## config.mk

```make
export PLATFORM = asap7
export DESIGN_NAME = dc_offset_remover
export DESIGN_NICKNAME = d
export VERILOG_FILES = /design/src/rtl/dc_offset_remover_pkg.sv /design/src/rtl/dc_offset_remover_pipe_stage.sv /design/src/rtl/dc_offset_remover.sv
export SDC_FILE = /design/constraint.sdc
export NUM_CORES = 1
export LEC_CHECK = 0
export ABC_AREA = 0
export BUFFER_PORTS_ARGS = -buffer_cell BUFx2_ASAP7_75t_R
export CORE_MARGIN = 2
export CORE_UTILIZATION = 58
export CORNER = TC
export DETAILED_ROUTE_END_ITERATION = 16
export GPL_TIMING_DRIVEN = 0
export PLACE_DENSITY = 0.83
export SYNTH_ARGS = -nofsm -noshare
export SYNTH_HDL_FRONTEND = slang
export SYNTH_SLANG_ARGS = --single-unit
```

## constraint.sdc

```tcl
# times in ps, capacitances in fF
create_clock -name clk -period 622 [get_ports clk]
set_input_delay 155.5 -clock clk [delete_from_list [all_inputs] [get_ports clk]]
set_output_delay 155.5 -clock clk [all_outputs]
set_load 1 [all_outputs]
```

## src/rtl/dc_offset_remover_pkg.sv

```systemverilog
// Shared Q1.15 definitions for the DSP chain (mean, offset removal, filters).
// Holds the format constants and the common 17-to-16 bit saturation helper.
package dc_offset_remover_pkg;

    localparam int DATA_W_DEF = 16;

    localparam logic [15:0] Q15_MAX = 16'h7FFF;
    localparam logic [15:0] Q15_MIN = 16'h8000;

    typedef struct packed {
        logic        sat;
        logic [15:0] value;
    } q15_sat_t;

    // Overflow out of Q1.15 shows up as a mismatch of the two top bits.
    function automatic q15_sat_t sat_q15(input logic signed [16:0] x);
        q15_sat_t r;
        r.sat   = x[16] ^ x[15];
        r.value = x[15:0];
        if (r.sat) begin
            r.value = x[16] ? Q15_MIN : Q15_MAX;
        end
        return r;
    endfunction

endpackage

```

## src/rtl/dc_offset_remover_pipe_stage.sv

```systemverilog
// Single valid/ready register slice with a parameterised payload.
// Loads whenever it is empty or its consumer is taking the held word.
module dc_offset_remover_pipe_stage #(
    parameter int W = 17
) (
    input  logic         clk,
    input  logic         rst,
    input  logic         in_valid,
    output logic         in_ready,
    input  logic [W-1:0] in_data,
    output logic         out_valid,
    input  logic         out_ready,
    output logic [W-1:0] out_data
);

    assign in_ready = !out_valid || out_ready;

    always_ff @(posedge clk or posedge rst) begin
        if (rst) begin
            out_valid <= 1'b0;
            out_data  <= '0;
        end else if (in_ready) begin
            out_valid <= in_valid;
            if (in_valid) begin
                out_data <= in_data;
            end
        end
    end

endmodule

```

## src/rtl/dc_offset_remover.sv

```systemverilog
// Subtracts the latest mean estimate from a Q1.15 sample stream,
// saturating the result; two-stage valid/ready pipeline.
module dc_offset_remover
    import dc_offset_remover_pkg::*;
#(
    parameter int DATA_W            = DATA_W_DEF,
    parameter bit BLOCK_UNTIL_VALID = 1'b1,
    parameter int SAT_CNT_W         = 16
) (
    input  logic                 clk,
    input  logic                 rst,
    input  logic                 s_axis_mean_tvalid,
    output logic                 s_axis_mean_tready,
    input  logic [DATA_W-1:0]    mean_in,
    input  logic                 s_axis_data_tvalid,
    output logic                 s_axis_data_tready,
    input  logic [DATA_W-1:0]    data_in,
    output logic                 m_axis_data_tvalid,
    input  logic                 m_axis_data_tready,
    output logic [DATA_W-1:0]    data_out,
    output logic                 offset_valid,
    output logic [SAT_CNT_W-1:0] sat_count
);

    localparam int DW = DATA_W + 1;

    localparam logic [DATA_W-1:0] S_MAX =
        {1'b0, {(DATA_W-1){1'b1}}};
    localparam logic [DATA_W-1:0] S_MIN =
        {1'b1, {(DATA_W-1){1'b0}}};

    logic [DATA_W-1:0] offset;
    logic              mean_hs;
    logic              gate;

    logic              s1_in_valid;
    logic              s1_ready;
    logic [DW-1:0]     s1_in;
    logic              s1_valid;
    logic [DW-1:0]     s1_data;

    logic              s2_ready;
    logic              sat_in;
    logic [DATA_W-1:0] sat_val;
    logic              sat_q;

    assign s_axis_mean_tready = !rst;
    assign mean_hs = s_axis_mean_tvalid && s_axis_mean_tready;

    always_ff @(posedge clk or posedge rst) begin
        if (rst) begin
            offset       <= '0;
            offset_valid <= 1'b0;
        end else if (mean_hs) begin
            offset       <= mean_in;
            offset_valid <= 1'b1;
        end
    end

    assign gate = offset_valid || !BLOCK_UNTIL_VALID;
    assign s_axis_data_tready = s1_ready && gate;
    assign s1_in_valid = s_axis_data_tvalid && gate;

    // Offset register updates at the edge, so a same-cycle sample sees the old one.
    assign s1_in = {data_in[DATA_W-1], data_in}
                 - {offset[DATA_W-1], offset};

    dc_offset_remover_pipe_stage #(.W(DW)) u_stage1 (
        .clk       (clk),
        .rst       (rst),
        .in_valid  (s1_in_valid),
        .in_ready  (s1_ready),
        .in_data   (s1_in),
        .out_valid (s1_valid),
        .out_ready (s2_ready),
        .out_data  (s1_data)
    );

    always_comb begin
        sat_in  = s1_data[DW-1] ^ s1_data[DW-2];
        sat_val = s1_data[DATA_W-1:0];
        if (sat_in) begin
            sat_val = s1_data[DW-1] ? S_MIN : S_MAX;
        end
    end

    dc_offset_remover_pipe_stage #(.W(DATA_W+1)) u_stage2 (
        .clk       (clk),
        .rst       (rst),
        .in_valid  (s1_valid),
        .in_ready  (s2_ready),
        .in_data   ({sat_in, sat_val}),
        .out_valid (m_axis_data_tvalid),
        .out_ready (m_axis_data_tready),
        .out_data  ({sat_q, data_out})
    );

    always_ff @(posedge clk or posedge rst) begin
        if (rst) begin
            sat_count <= '0;
        end else if (m_axis_data_tvalid && m_axis_data_tready
                     && sat_q && (sat_count != '1)) begin
            sat_count <= sat_count + 1'b1;
        end
    end

endmodule

```

==> results of run 1 <==
## logic make-up (layout without fill, tap and decap cells)
group,count (synthesis),after routing,share of synthesized area [%]
xor gates and xnor gates,35,35,9.18
and+or+nand+nor,128,128,19.1
other,1,69,0.0716
buffers and inverters,59,148,4.94
AOI/OAI and AO/OA,98,98,18.5
DFF,69,69,42.8
adders and majority gates,24,24,5.39
## critical path, cell delays in order
cell    delay [ps]
BUFx2           21
OR3x1           39
AND2x2          28
BUFx2           21
## routing by layer
metal | vias to the layer above | GRT usage [%]
M7 | - | 0
M3 | 213 | 13.2
M2 | 2313 | 15.2
M6 | 0 | 0
M1 | 1625 | -
M5 | 0 | 2.77
M4 | 50 | 2.25
## power groups by stage
stage	sequential [mW]	combinational [mW]	clock [mW]
global route	0.209	0.235	0.0853
CTS	0.206	0.224	0.0803
floorplan	0.207	0.176	0
detailed placement	0.211	0.223	0
finish	0.206	0.222	0.0801
global placement	0.210	0.219	0
## final cells by class
cell class	count	area (µm²)	area share, %
Multi-Input combinational cell	285	31.9	43.4
Sequential cell	69	26.2	35.6
Inverter	44	1.94	2.64
Timing Repair Buffer	73	5.82	7.91
Clock buffer	11	1.04	1.41
Clock inverter	5	0.394	0.536
Tie cell	69	3.02	4.11
Buffer	15	1.09	1.49
Tap cell	74	2.16	2.94
## through the flow
stage | std cells | area [µm²] | power [mW]
4_1_cts | 645 | 73.5 | 0.510
3_5_place_dp | 629 | 72.1 | 0.434
6_report | 645 | 73.5 | 0.508
5_1_grt | 645 | 73.5 | 0.528
3_3_place_gp | 627 | 71.4 | 0.429
2_1_floorplan | 482 | 64.1 | 0.383
## state kept, by name (all words and copies together), names as in the netlist
signal	cells
u_stage1.out_data	17
sat_count	16
u_stage1.out_valid	1
u_stage2.out_data	17
offset	16
offset_valid	1
u_stage2.out_valid	1
## synth_stat cells (5+ instances only)
master / n / share of area [%]
MAJx2: 22 / 4.7
AND3x1: 7 / 1.0
AO21x1: 13 / 1.9
OR3x1: 14 / 2.0
OR2x2: 8 / 1.1
INVx1: 44 / 3.1
OR4x1: 6 / 1.0
OAI21x1: 8 / 1.5
NOR2x1: 16 / 2.3
XNOR2x2: 25 / 6.6
AOI21x1: 5 / 0.95
NAND2x1: 49 / 7.0
OA211x2: 6 / 1.1
XOR2x2: 10 / 2.6
BUFx2: 15 / 1.8
OA21x2: 45 / 7.5
AND2x2: 17 / 2.4
DFFASRHQNx1: 69 / 43
## cells in the final DEF, fill, tap and decap left out, drive strengths merged
cell | synthesis | final
AO21 | 13 | 13
AO221 | 4 | 4
AND4 | 4 | 4
OA21 | 45 | 45
OAI22 | 1 | 1
AO32 | 1 | 1
OAI21 | 8 | 8
OR3 | 15 | 15
OA22 | 4 | 4
FA | 2 | 2
NOR2 | 16 | 16
XNOR2 | 25 | 25
AOI221 | 2 | 2
AO22 | 2 | 2
AOI21 | 5 | 5
OA211 | 6 | 6
XOR2 | 10 | 10
OA221 | 1 | 1
AOI211 | 2 | 2
AND3 | 7 | 7
OR5 | 1 | 1
TIEHI | 1 | 69
NOR3 | 3 | 3
NAND2 | 49 | 49
AOI22 | 2 | 2
OR2 | 8 | 8
AO31 | 1 | 1
INV | 44 | 49
DFFASRHQN | 69 | 69
BUF | 15 | 99
OA222 | 1 | 1
AND2 | 17 | 17
MAJ | 22 | 22
OR4 | 8 | 8
## worst min path at each step
stage | to | slack [ps] | from
after floorplan | sat_count[14] | 58 | sat_count[15]
after global routing | u_stage2.out_valid | 60 | u_stage1.out_valid
final | sat_count[14] | 60 | sat_count[15]
after detailed placement | sat_count[14] | 64 | sat_count[15]
after CTS | u_stage2.out_valid | 61 | u_stage1.out_valid
after global placement | sat_count[14] | 60 | sat_count[15]
==> flow_metrics.tcl, run 1 <==
set metrics [dict create \
    synth_ff_type "DFFASRHQNx1" \
    io_buffers 71 \
    fin_nets 605 \
    num_rows 37 \
    skew_ps 6.68 \
    power.switching_uw 179 \
    grt_pass1_wl_mm 1.87 \
    ios 73 \
    tightest_slew_ps 110 \
    dpl.hpwl_um 934 \
    core-area_um2 102 \
    synth_area_per_cell_um2 0.148 \
    leakage_nw 48.9 \
    pwr_density_cell_nw_per_um2 6910 \
    required_ps 467 \
    critical_path.startpoint "m_axis_data_tready" \
    r2r_slack_ps 243 \
    vias 4201 \
    swShare_pct 35.3 \
    fillers 552 \
    grtUsageTotal_pct 6.81 \
    grt_max_degree 27 \
    startpoint_type "input pin" \
    drive_gt1_share_pct 43.4 \
    die_w_um 14.3 \
    clk_pin_slew_ps 36 \
    drtPass1Iterations 4 \
    rsz0062_at_grt "false" \
    period_share_pct 67.6 \
    critPathCapture "s_axis_data_tready" \
    grt_pass1_vias 3851 \
    wl_m2_um 433 \
    reg2reg_to "u_stage1.out_data[15]" \
    hold_viol_final 0 \
    dr_wl_m3_um 552 \
    cap_violations 0 \
    syn-cell-area_um2 61.1 \
    cts_buffer_depth 2 \
    totalWireLength_mm 1.13 \
    fmax_ghz 2.38 \
    ys_ff_latch 69 \
    cp_data_arrival_time_ps 265 \
    h-tree-depth 3 \
    synth-seq-area-share_pct 42.8 \
    setup_violations 0 \
    wl_per_cell_um 1.75 \
    gp_congestion 0.554 \
    dp_slack_ps 156 \
    drc 0 \
    antenna_cells 0 \
    numCtsBuffers 9 \
    whs_ps 60.4 \
    async_flop_share_pct 100 \
    path_class "input pin to output port" \
    route.m4.wl_um 93 \
    viasPerCell 6.51 \
    ctsHoldBuffers 0 \
    vdd_drop_max_uv 3480 \
    clk_latency_ps 66 \
    crit_path_max_fanout 4 \
    whs_path_depth 1 \
    report.final.slew_viol_count 0 \
    netlist_instances 414 \
    cts_resized 0 \
    die_h_um 14.3 \
    yosys_warnings 1 \
    comb_power_share_pct 43.7 \
    utilization_pct 72.1 \
    top_layer "M5" \
    start_util_pct 59.9 \
    clkSinkCount 69 \
    area_growth_pct 20.3 \
    overflow 0 \
    drtIter0Drc 115 \
    hold_class "register to register" \
    status "finished, final reports clean" \
    yosysUniqueCellTypes 36 \
    final.setup.worst_slack_ps 202 \
    clkPwrFrac_pct 15.8 \
    ant_nets 0 \
    dieArea_um2 203 \
    slew_headroom_pct 65.5 \
    cts-root-buf "BUFx2" \
    cts_tree "built" \
    pwr-share-seq_pct 40.6 \
    critPathCaptureType "output port" \
    p_int_uw 329 \
    r2r_start "offset[10]" \
    min_period_ps 420 \
    finalSetupTns_ps 0 \
    post-cts-setup-buffers 0 \
    r2r_cells 8 \
]
No activity file was read; power rests on OpenSTA's default activity.
==> inputs of run 2 (changes only) <==
CORE_UTILIZATION = 52   (was 58)
PLACE_DENSITY = 0.79   (was 0.83)
clock period = 380 ps   (was 622 ps; I/O delays follow)
==> run 2 against run 1 <==
- register-to-register slack got worse by 240 ps
- non-clock buffer count increased by 4
- die area increased by 8.2%
- total power increased by 69%
- combinational power increased by 64%
- global-route usage decreased by 0.64 points
- final area increased by 0.54%
==> flow_metrics.tcl, run 2 (same netlist as run 1, synthesis figures left out) <==
set metrics [dict create \
    critPathBufInv 0 \
    startpoint_type "register" \
    clkSinkCount 69 \
    crit_slowest_cell "DFFASRHQNx1" \
    overflow 0 \
    reg2reg_to "u_stage1.out_data[15]" \
    whs_path_depth 2 \
    numCtsBuffers 9 \
    drive_gt1_share_pct 43.8 \
    h-tree-depth 3 \
    die_h_um 14.8 \
    core-area_um2 113 \
    slew_headroom_pct 33.1 \
    cap_violations 0 \
    ios 73 \
    hold_viol_final 0 \
    gp_congestion 0.557 \
    finalSetupTns_ps 0 \
    route.m4.wl_um 103 \
    area_growth_pct 20.9 \
    cp_top_family "compound AO/OA/AOI/OAI gates" \
    cts-root-buf "BUFx4" \
    antenna_cells 0 \
    hold_class "input pin to register" \
    drc 0 \
    leakage_nw 49.2 \
    hold_end "u_stage2.out_valid" \
    fmax_ghz 2.68 \
    min_period_ps 373 \
    fin_nets 609 \
    report.final.slew_viol_count 0 \
    power_uw 859 \
    grt_pass1_vias 3859 \
    drtPass1Iterations 4 \
    viasPerCell 6.35 \
    required_ps 425 \
    crit_path_max_fanout 4 \
    skew_ps 4.01 \
    fillers 627 \
    ff_latch_area_um2 26.2 \
    wl_per_cell_um 1.74 \
    ant_nets 0 \
    status "finished, final reports clean" \
    num_rows 39 \
    period_share_pct 98.3 \
    drtIter0Drc 82 \
    cp_data_arrival_time_ps 419 \
    layout_commonest_cell "BUFx2" \
    dr_wl_m3_um 549 \
    grt_max_degree 74 \
    clk_pin_slew_ps 23 \
    grtUsageTotal_pct 6.17 \
    crit_top_cell "AO221x1" \
    mostFrequentLayoutCells "BUFx2 (88), DFFASRHQNx1 (69), TIEHIx1 (69)" \
    start_util_pct 54.0 \
    critPathCaptureType "register" \
    fin_area_um2 73.9 \
    wl_m2_um 445 \
    grt_pass1_wl_mm 1.83 \
    r2r_cells 8 \
    vdd_drop_max_uv 6100 \
    cts_tree "built" \
    setup_violations 0 \
    path_class "register to register" \
    io_buffers 71 \
    r2r_start "offset[9]" \
    dpl.hpwl_um 913 \
    placed_cell_area_um2 71.6 \
    tightest_slew_ps 214 \
    multiInputGateArea_um2 31.9 \
    r2r_slack_ps 7 \
    cts_buffer_depth 2 \
    cpPeakStageDelay_ps 74 \
    ctsHoldBuffers 0 \
    crit_chain "OA211x2 -> OR4x1 -> OA221x2 -> NOR2x1 -> AO221x1 -> AO221x1 -> FAx1 -> OA21x2" \
    vias 4145 \
    die_w_um 14.8 \
    totalWireLength_mm 1.14 \
    hold_start "m_axis_data_tready" \
    top_regs "u_stage1.out_data: 17 flops, u_stage2.out_data: 17 flops" \
    clk_latency_ps 62 \
    critical_path.startpoint "offset[9]" \
    dieArea_um2 220 \
    pwr_density_cell_nw_per_um2 11600 \
]
run 2: cell count changes in the layout (fill, tap and decap cells not counted):
cell     before  now
BUFx2        95   88
INVx2         1    0
BUFx16f       2    0
INVx3         3    2
BUFx4         0    9
INVx4         2    1
BUFx10        1    2
BUFx3         0    6
run 2: cell type report:
| cell class | instances | share of cell area, % |
|---|---|---|
| tie cells | 69 | 4.08 |
| well taps | 78 | 3.08 |
| flip-flops and latches | 69 | 35.4 |
| inverters | 44 | 2.64 |
| repair buffers | 77 | 7.71 |
| clock buffers | 14 | 2.23 |
| plain buffers | 15 | 1.48 |
| multi-input cells | 285 | 43.2 |
| clock inverters | 2 | 0.217 |
run 2: worst max-delay path by stage:
stage / to / slack (ps) / depth (start not counted)
after floorplan: u_stage1.out_data[15] / 16 / 8
after global placement: offset[4] / -41 / 6
after detailed placement: offset[11] / -45 / 6
after CTS: u_stage1.out_data[15] / 6 / 8
after global routing: u_stage1.out_data[15] / -0.1 / 8
final: u_stage1.out_data[15] / 7 / 8
run 2: per-stage QoR:
step	instances	setup slack [ps]	util (%)	hold slack [ps]
after floorplan	482	16.0	-	57.9
after global placement	631	-41.2	63.2	60.3
after detailed placement	631	-44.8	63.2	62.6
after CTS	647	5.77	64.8	43.9
after global routing	653	-0.130	65.3	42.8
final	653	6.62	65.3	45.2
run 2: per-layer routing:
layer | vias to the layer above | part of all wire, % | GRT usage, %
M7 | - | 0 | 0
M6 | 0 | 0 | 0
M5 | 0 | 3.7 | 2.16
M4 | 41 | 9.0 | 2.55
M3 | 212 | 48 | 12.0
M2 | 2258 | 39 | 13.5
M1 | 1634 | - | -
run 2: power by group:
part | switching [mW] | internal, mW | total, mW
registers | 0.0479 | 0.291 | 0.339
logic | 0.164 | 0.200 | 0.365
clock network | 0.0754 | 0.0805 | 0.156
run 2: what timing repair did:
action                                  4_1_cts  5_1_grt
pin swaps                                     0        0
endpoints found under the setup margin        1        1
gates resized for setup                       1        0
setup buffers                                 0        6
==> inputs of run 3 (changes only) <==
CTS_CLUSTER_SIZE = 28   (was unset)
RECOVER_POWER = 25   (was unset)
REMOVE_ABC_BUFFERS = 1   (was unset)
==> run 3 against run 2 <==
- worst hold slack got worse by 1.1 ps
- highest routed layer unchanged
- critical path type unchanged
- clock-buffer cell count decreased by 1
- wire length decreased by 3.9%
==> flow_metrics.tcl, run 3 (same netlist as run 1, synthesis figures left out) <==
set metrics [dict create \
    whs_path_depth 2 \
    reg2reg_to "u_stage1.out_data[15]" \
    cts_buffer_depth 2 \
    whs_ps 44.2 \
    power_uw 841 \
    clk_pin_slew_ps 23 \
    antenna_cells 0 \
    start_util_pct 54.0 \
    route.m4.wl_um 104 \
    num_rows 39 \
    wl_m2_um 417 \
    cts_resized 0 \
    drtIter0Drc 103 \
    skew_ps 4.63 \
    die_h_um 14.8 \
    r2r_cells 8 \
    core-area_um2 113 \
    finalSetupTns_ps 0 \
    pwr_density_cell_nw_per_um2 11500 \
    h-tree-depth 3 \
    fmax_ghz 2.69 \
    ios 73 \
    grt_max_degree 33 \
    setup_violations 0 \
    rsz0062_at_grt "false" \
    fin_area_um2 73.1 \
    hold_start "m_axis_data_tready" \
    min_period_ps 372 \
    vias 4161 \
    status "finished, final reports clean" \
    viasPerCell 6.51 \
    required_ps 424 \
    vdd_drop_max_uv 5370 \
    cts_tree "built" \
    grt_pass1_wl_mm 1.80 \
    numCtsBuffers 9 \
    startpoint_type "register" \
    top_regs "u_stage1.out_data: 17 flops, u_stage2.out_data: 17 flops" \
    hold_viol_final 0 \
    wl_per_cell_um 1.71 \
    grtUsageTotal_pct 6.02 \
    slew_headroom_pct 13.2 \
    dr_wl_m3_um 509 \
    report.final.slew_viol_count 0 \
    path_class "register to register" \
    gp_congestion 0.549 \
    grt_pass1_vias 3774 \
    hold_class "input pin to register" \
    crit_path_max_fanout 6 \
    cts-root-buf "BUFx4" \
    critPathCaptureType "register" \
    overflow 0 \
    fin_nets 595 \
    clk_latency_ps 63 \
    hold_end "u_stage2.out_valid" \
    dieArea_um2 220 \
    cap_violations 0 \
    ant_nets 0 \
    mostFrequentLayoutCells "BUFx2 (74), DFFASRHQNx1 (69), TIEHIx1 (69)" \
    period_share_pct 97.9 \
    r2r_start "offset[7]" \
    tightest_slew_ps 278 \
    drtPass1Iterations 2 \
    clkSinkCount 69 \
    r2r_slack_ps 8 \
    placed_cell_area_um2 71.1 \
    area_growth_pct 19.7 \
    drive_gt1_share_pct 42.4 \
    io_buffers 72 \
    cp_data_arrival_time_ps 416 \
    leakage_nw 48.6 \
    totalWireLength_mm 1.10 \
    dpl.hpwl_um 868 \
    layout_commonest_cell "BUFx2" \
    die_w_um 14.8 \
    drc 0 \
]
==> run 3: cell count changes in the layout (fill, tap and decap cells not counted), sizes merged <==
cell,delta
INV,+1
BUF,-15
==> run 3: how the worst max path moves through the flow <==
stage	slack (ps)	startpoint	end
2_1_floorplan	-227	rst	offset[0]
3_3_place_gp	-353	rst	offset[11]
3_5_place_dp	-52	rst	offset[12]
4_1_cts	4	offset[10]	u_stage1.out_data[15]
5_1_grt	0.2	offset[9]	u_stage1.out_data[15]
6_report	8	offset[7]	u_stage1.out_data[15]
==> run 3: worst max-delay path, stage by stage (launching register included) <==
cell	delay, ps
DFFASRHQNx1	74
XOR2x2	44
OA211x2	42
OA221x2	40
NOR2x1	19
AO221x1	27
AO221x1	36
FAx1	41
OA21x2	29
==> run 3: area by class of cell <==
class | count | area, µm²
multi-input combinational | 285 | 31.9
tie | 69 | 3.02
clock inverter | 3 | 0.219
clock buffer | 13 | 1.44
sequential | 69 | 26.2
timing repair buffer | 78 | 6.18
fill | 621 | 40.0
inverter | 44 | 1.94
tap | 78 | 2.27
==> run 3: repair_timing <==
action / in CTS / in global routing
hold buffers: 0 / 0
endpoints found under the setup margin: 0 / 2
setup buffers: 0 / 4
==> run 3: per-layer routing <==
metal | global-route usage, % | up-vias | share of wire (%)
M7 | 0 | - | 0
M6 | 0 | 0 | 0
M5 | 2.86 | 0 | 5.8
M4 | 2.50 | 61 | 9.5
M3 | 11.3 | 207 | 46
M2 | 13.1 | 2288 | 38
M1 | - | 1605 | -
==> run 3: metrics by stage <==
stage / setup WS [ps] / util, % / instances
after global placement: -353 / 62.3 / 617
after detailed placement: -52.3 / 62.9 / 619
after CTS: 3.95 / 64.3 / 635
final: 7.91 / 64.6 / 639
after floorplan: -227 / - / 467
after global routing: 0.232 / 64.6 / 639
==> run 3: power breakdown <==
part | total (mW) | internal (mW) | switching (mW)
combinational | 0.349 | 0.197 | 0.152
sequential | 0.346 | 0.290 | 0.0554
clock | 0.146 | 0.0704 | 0.0754
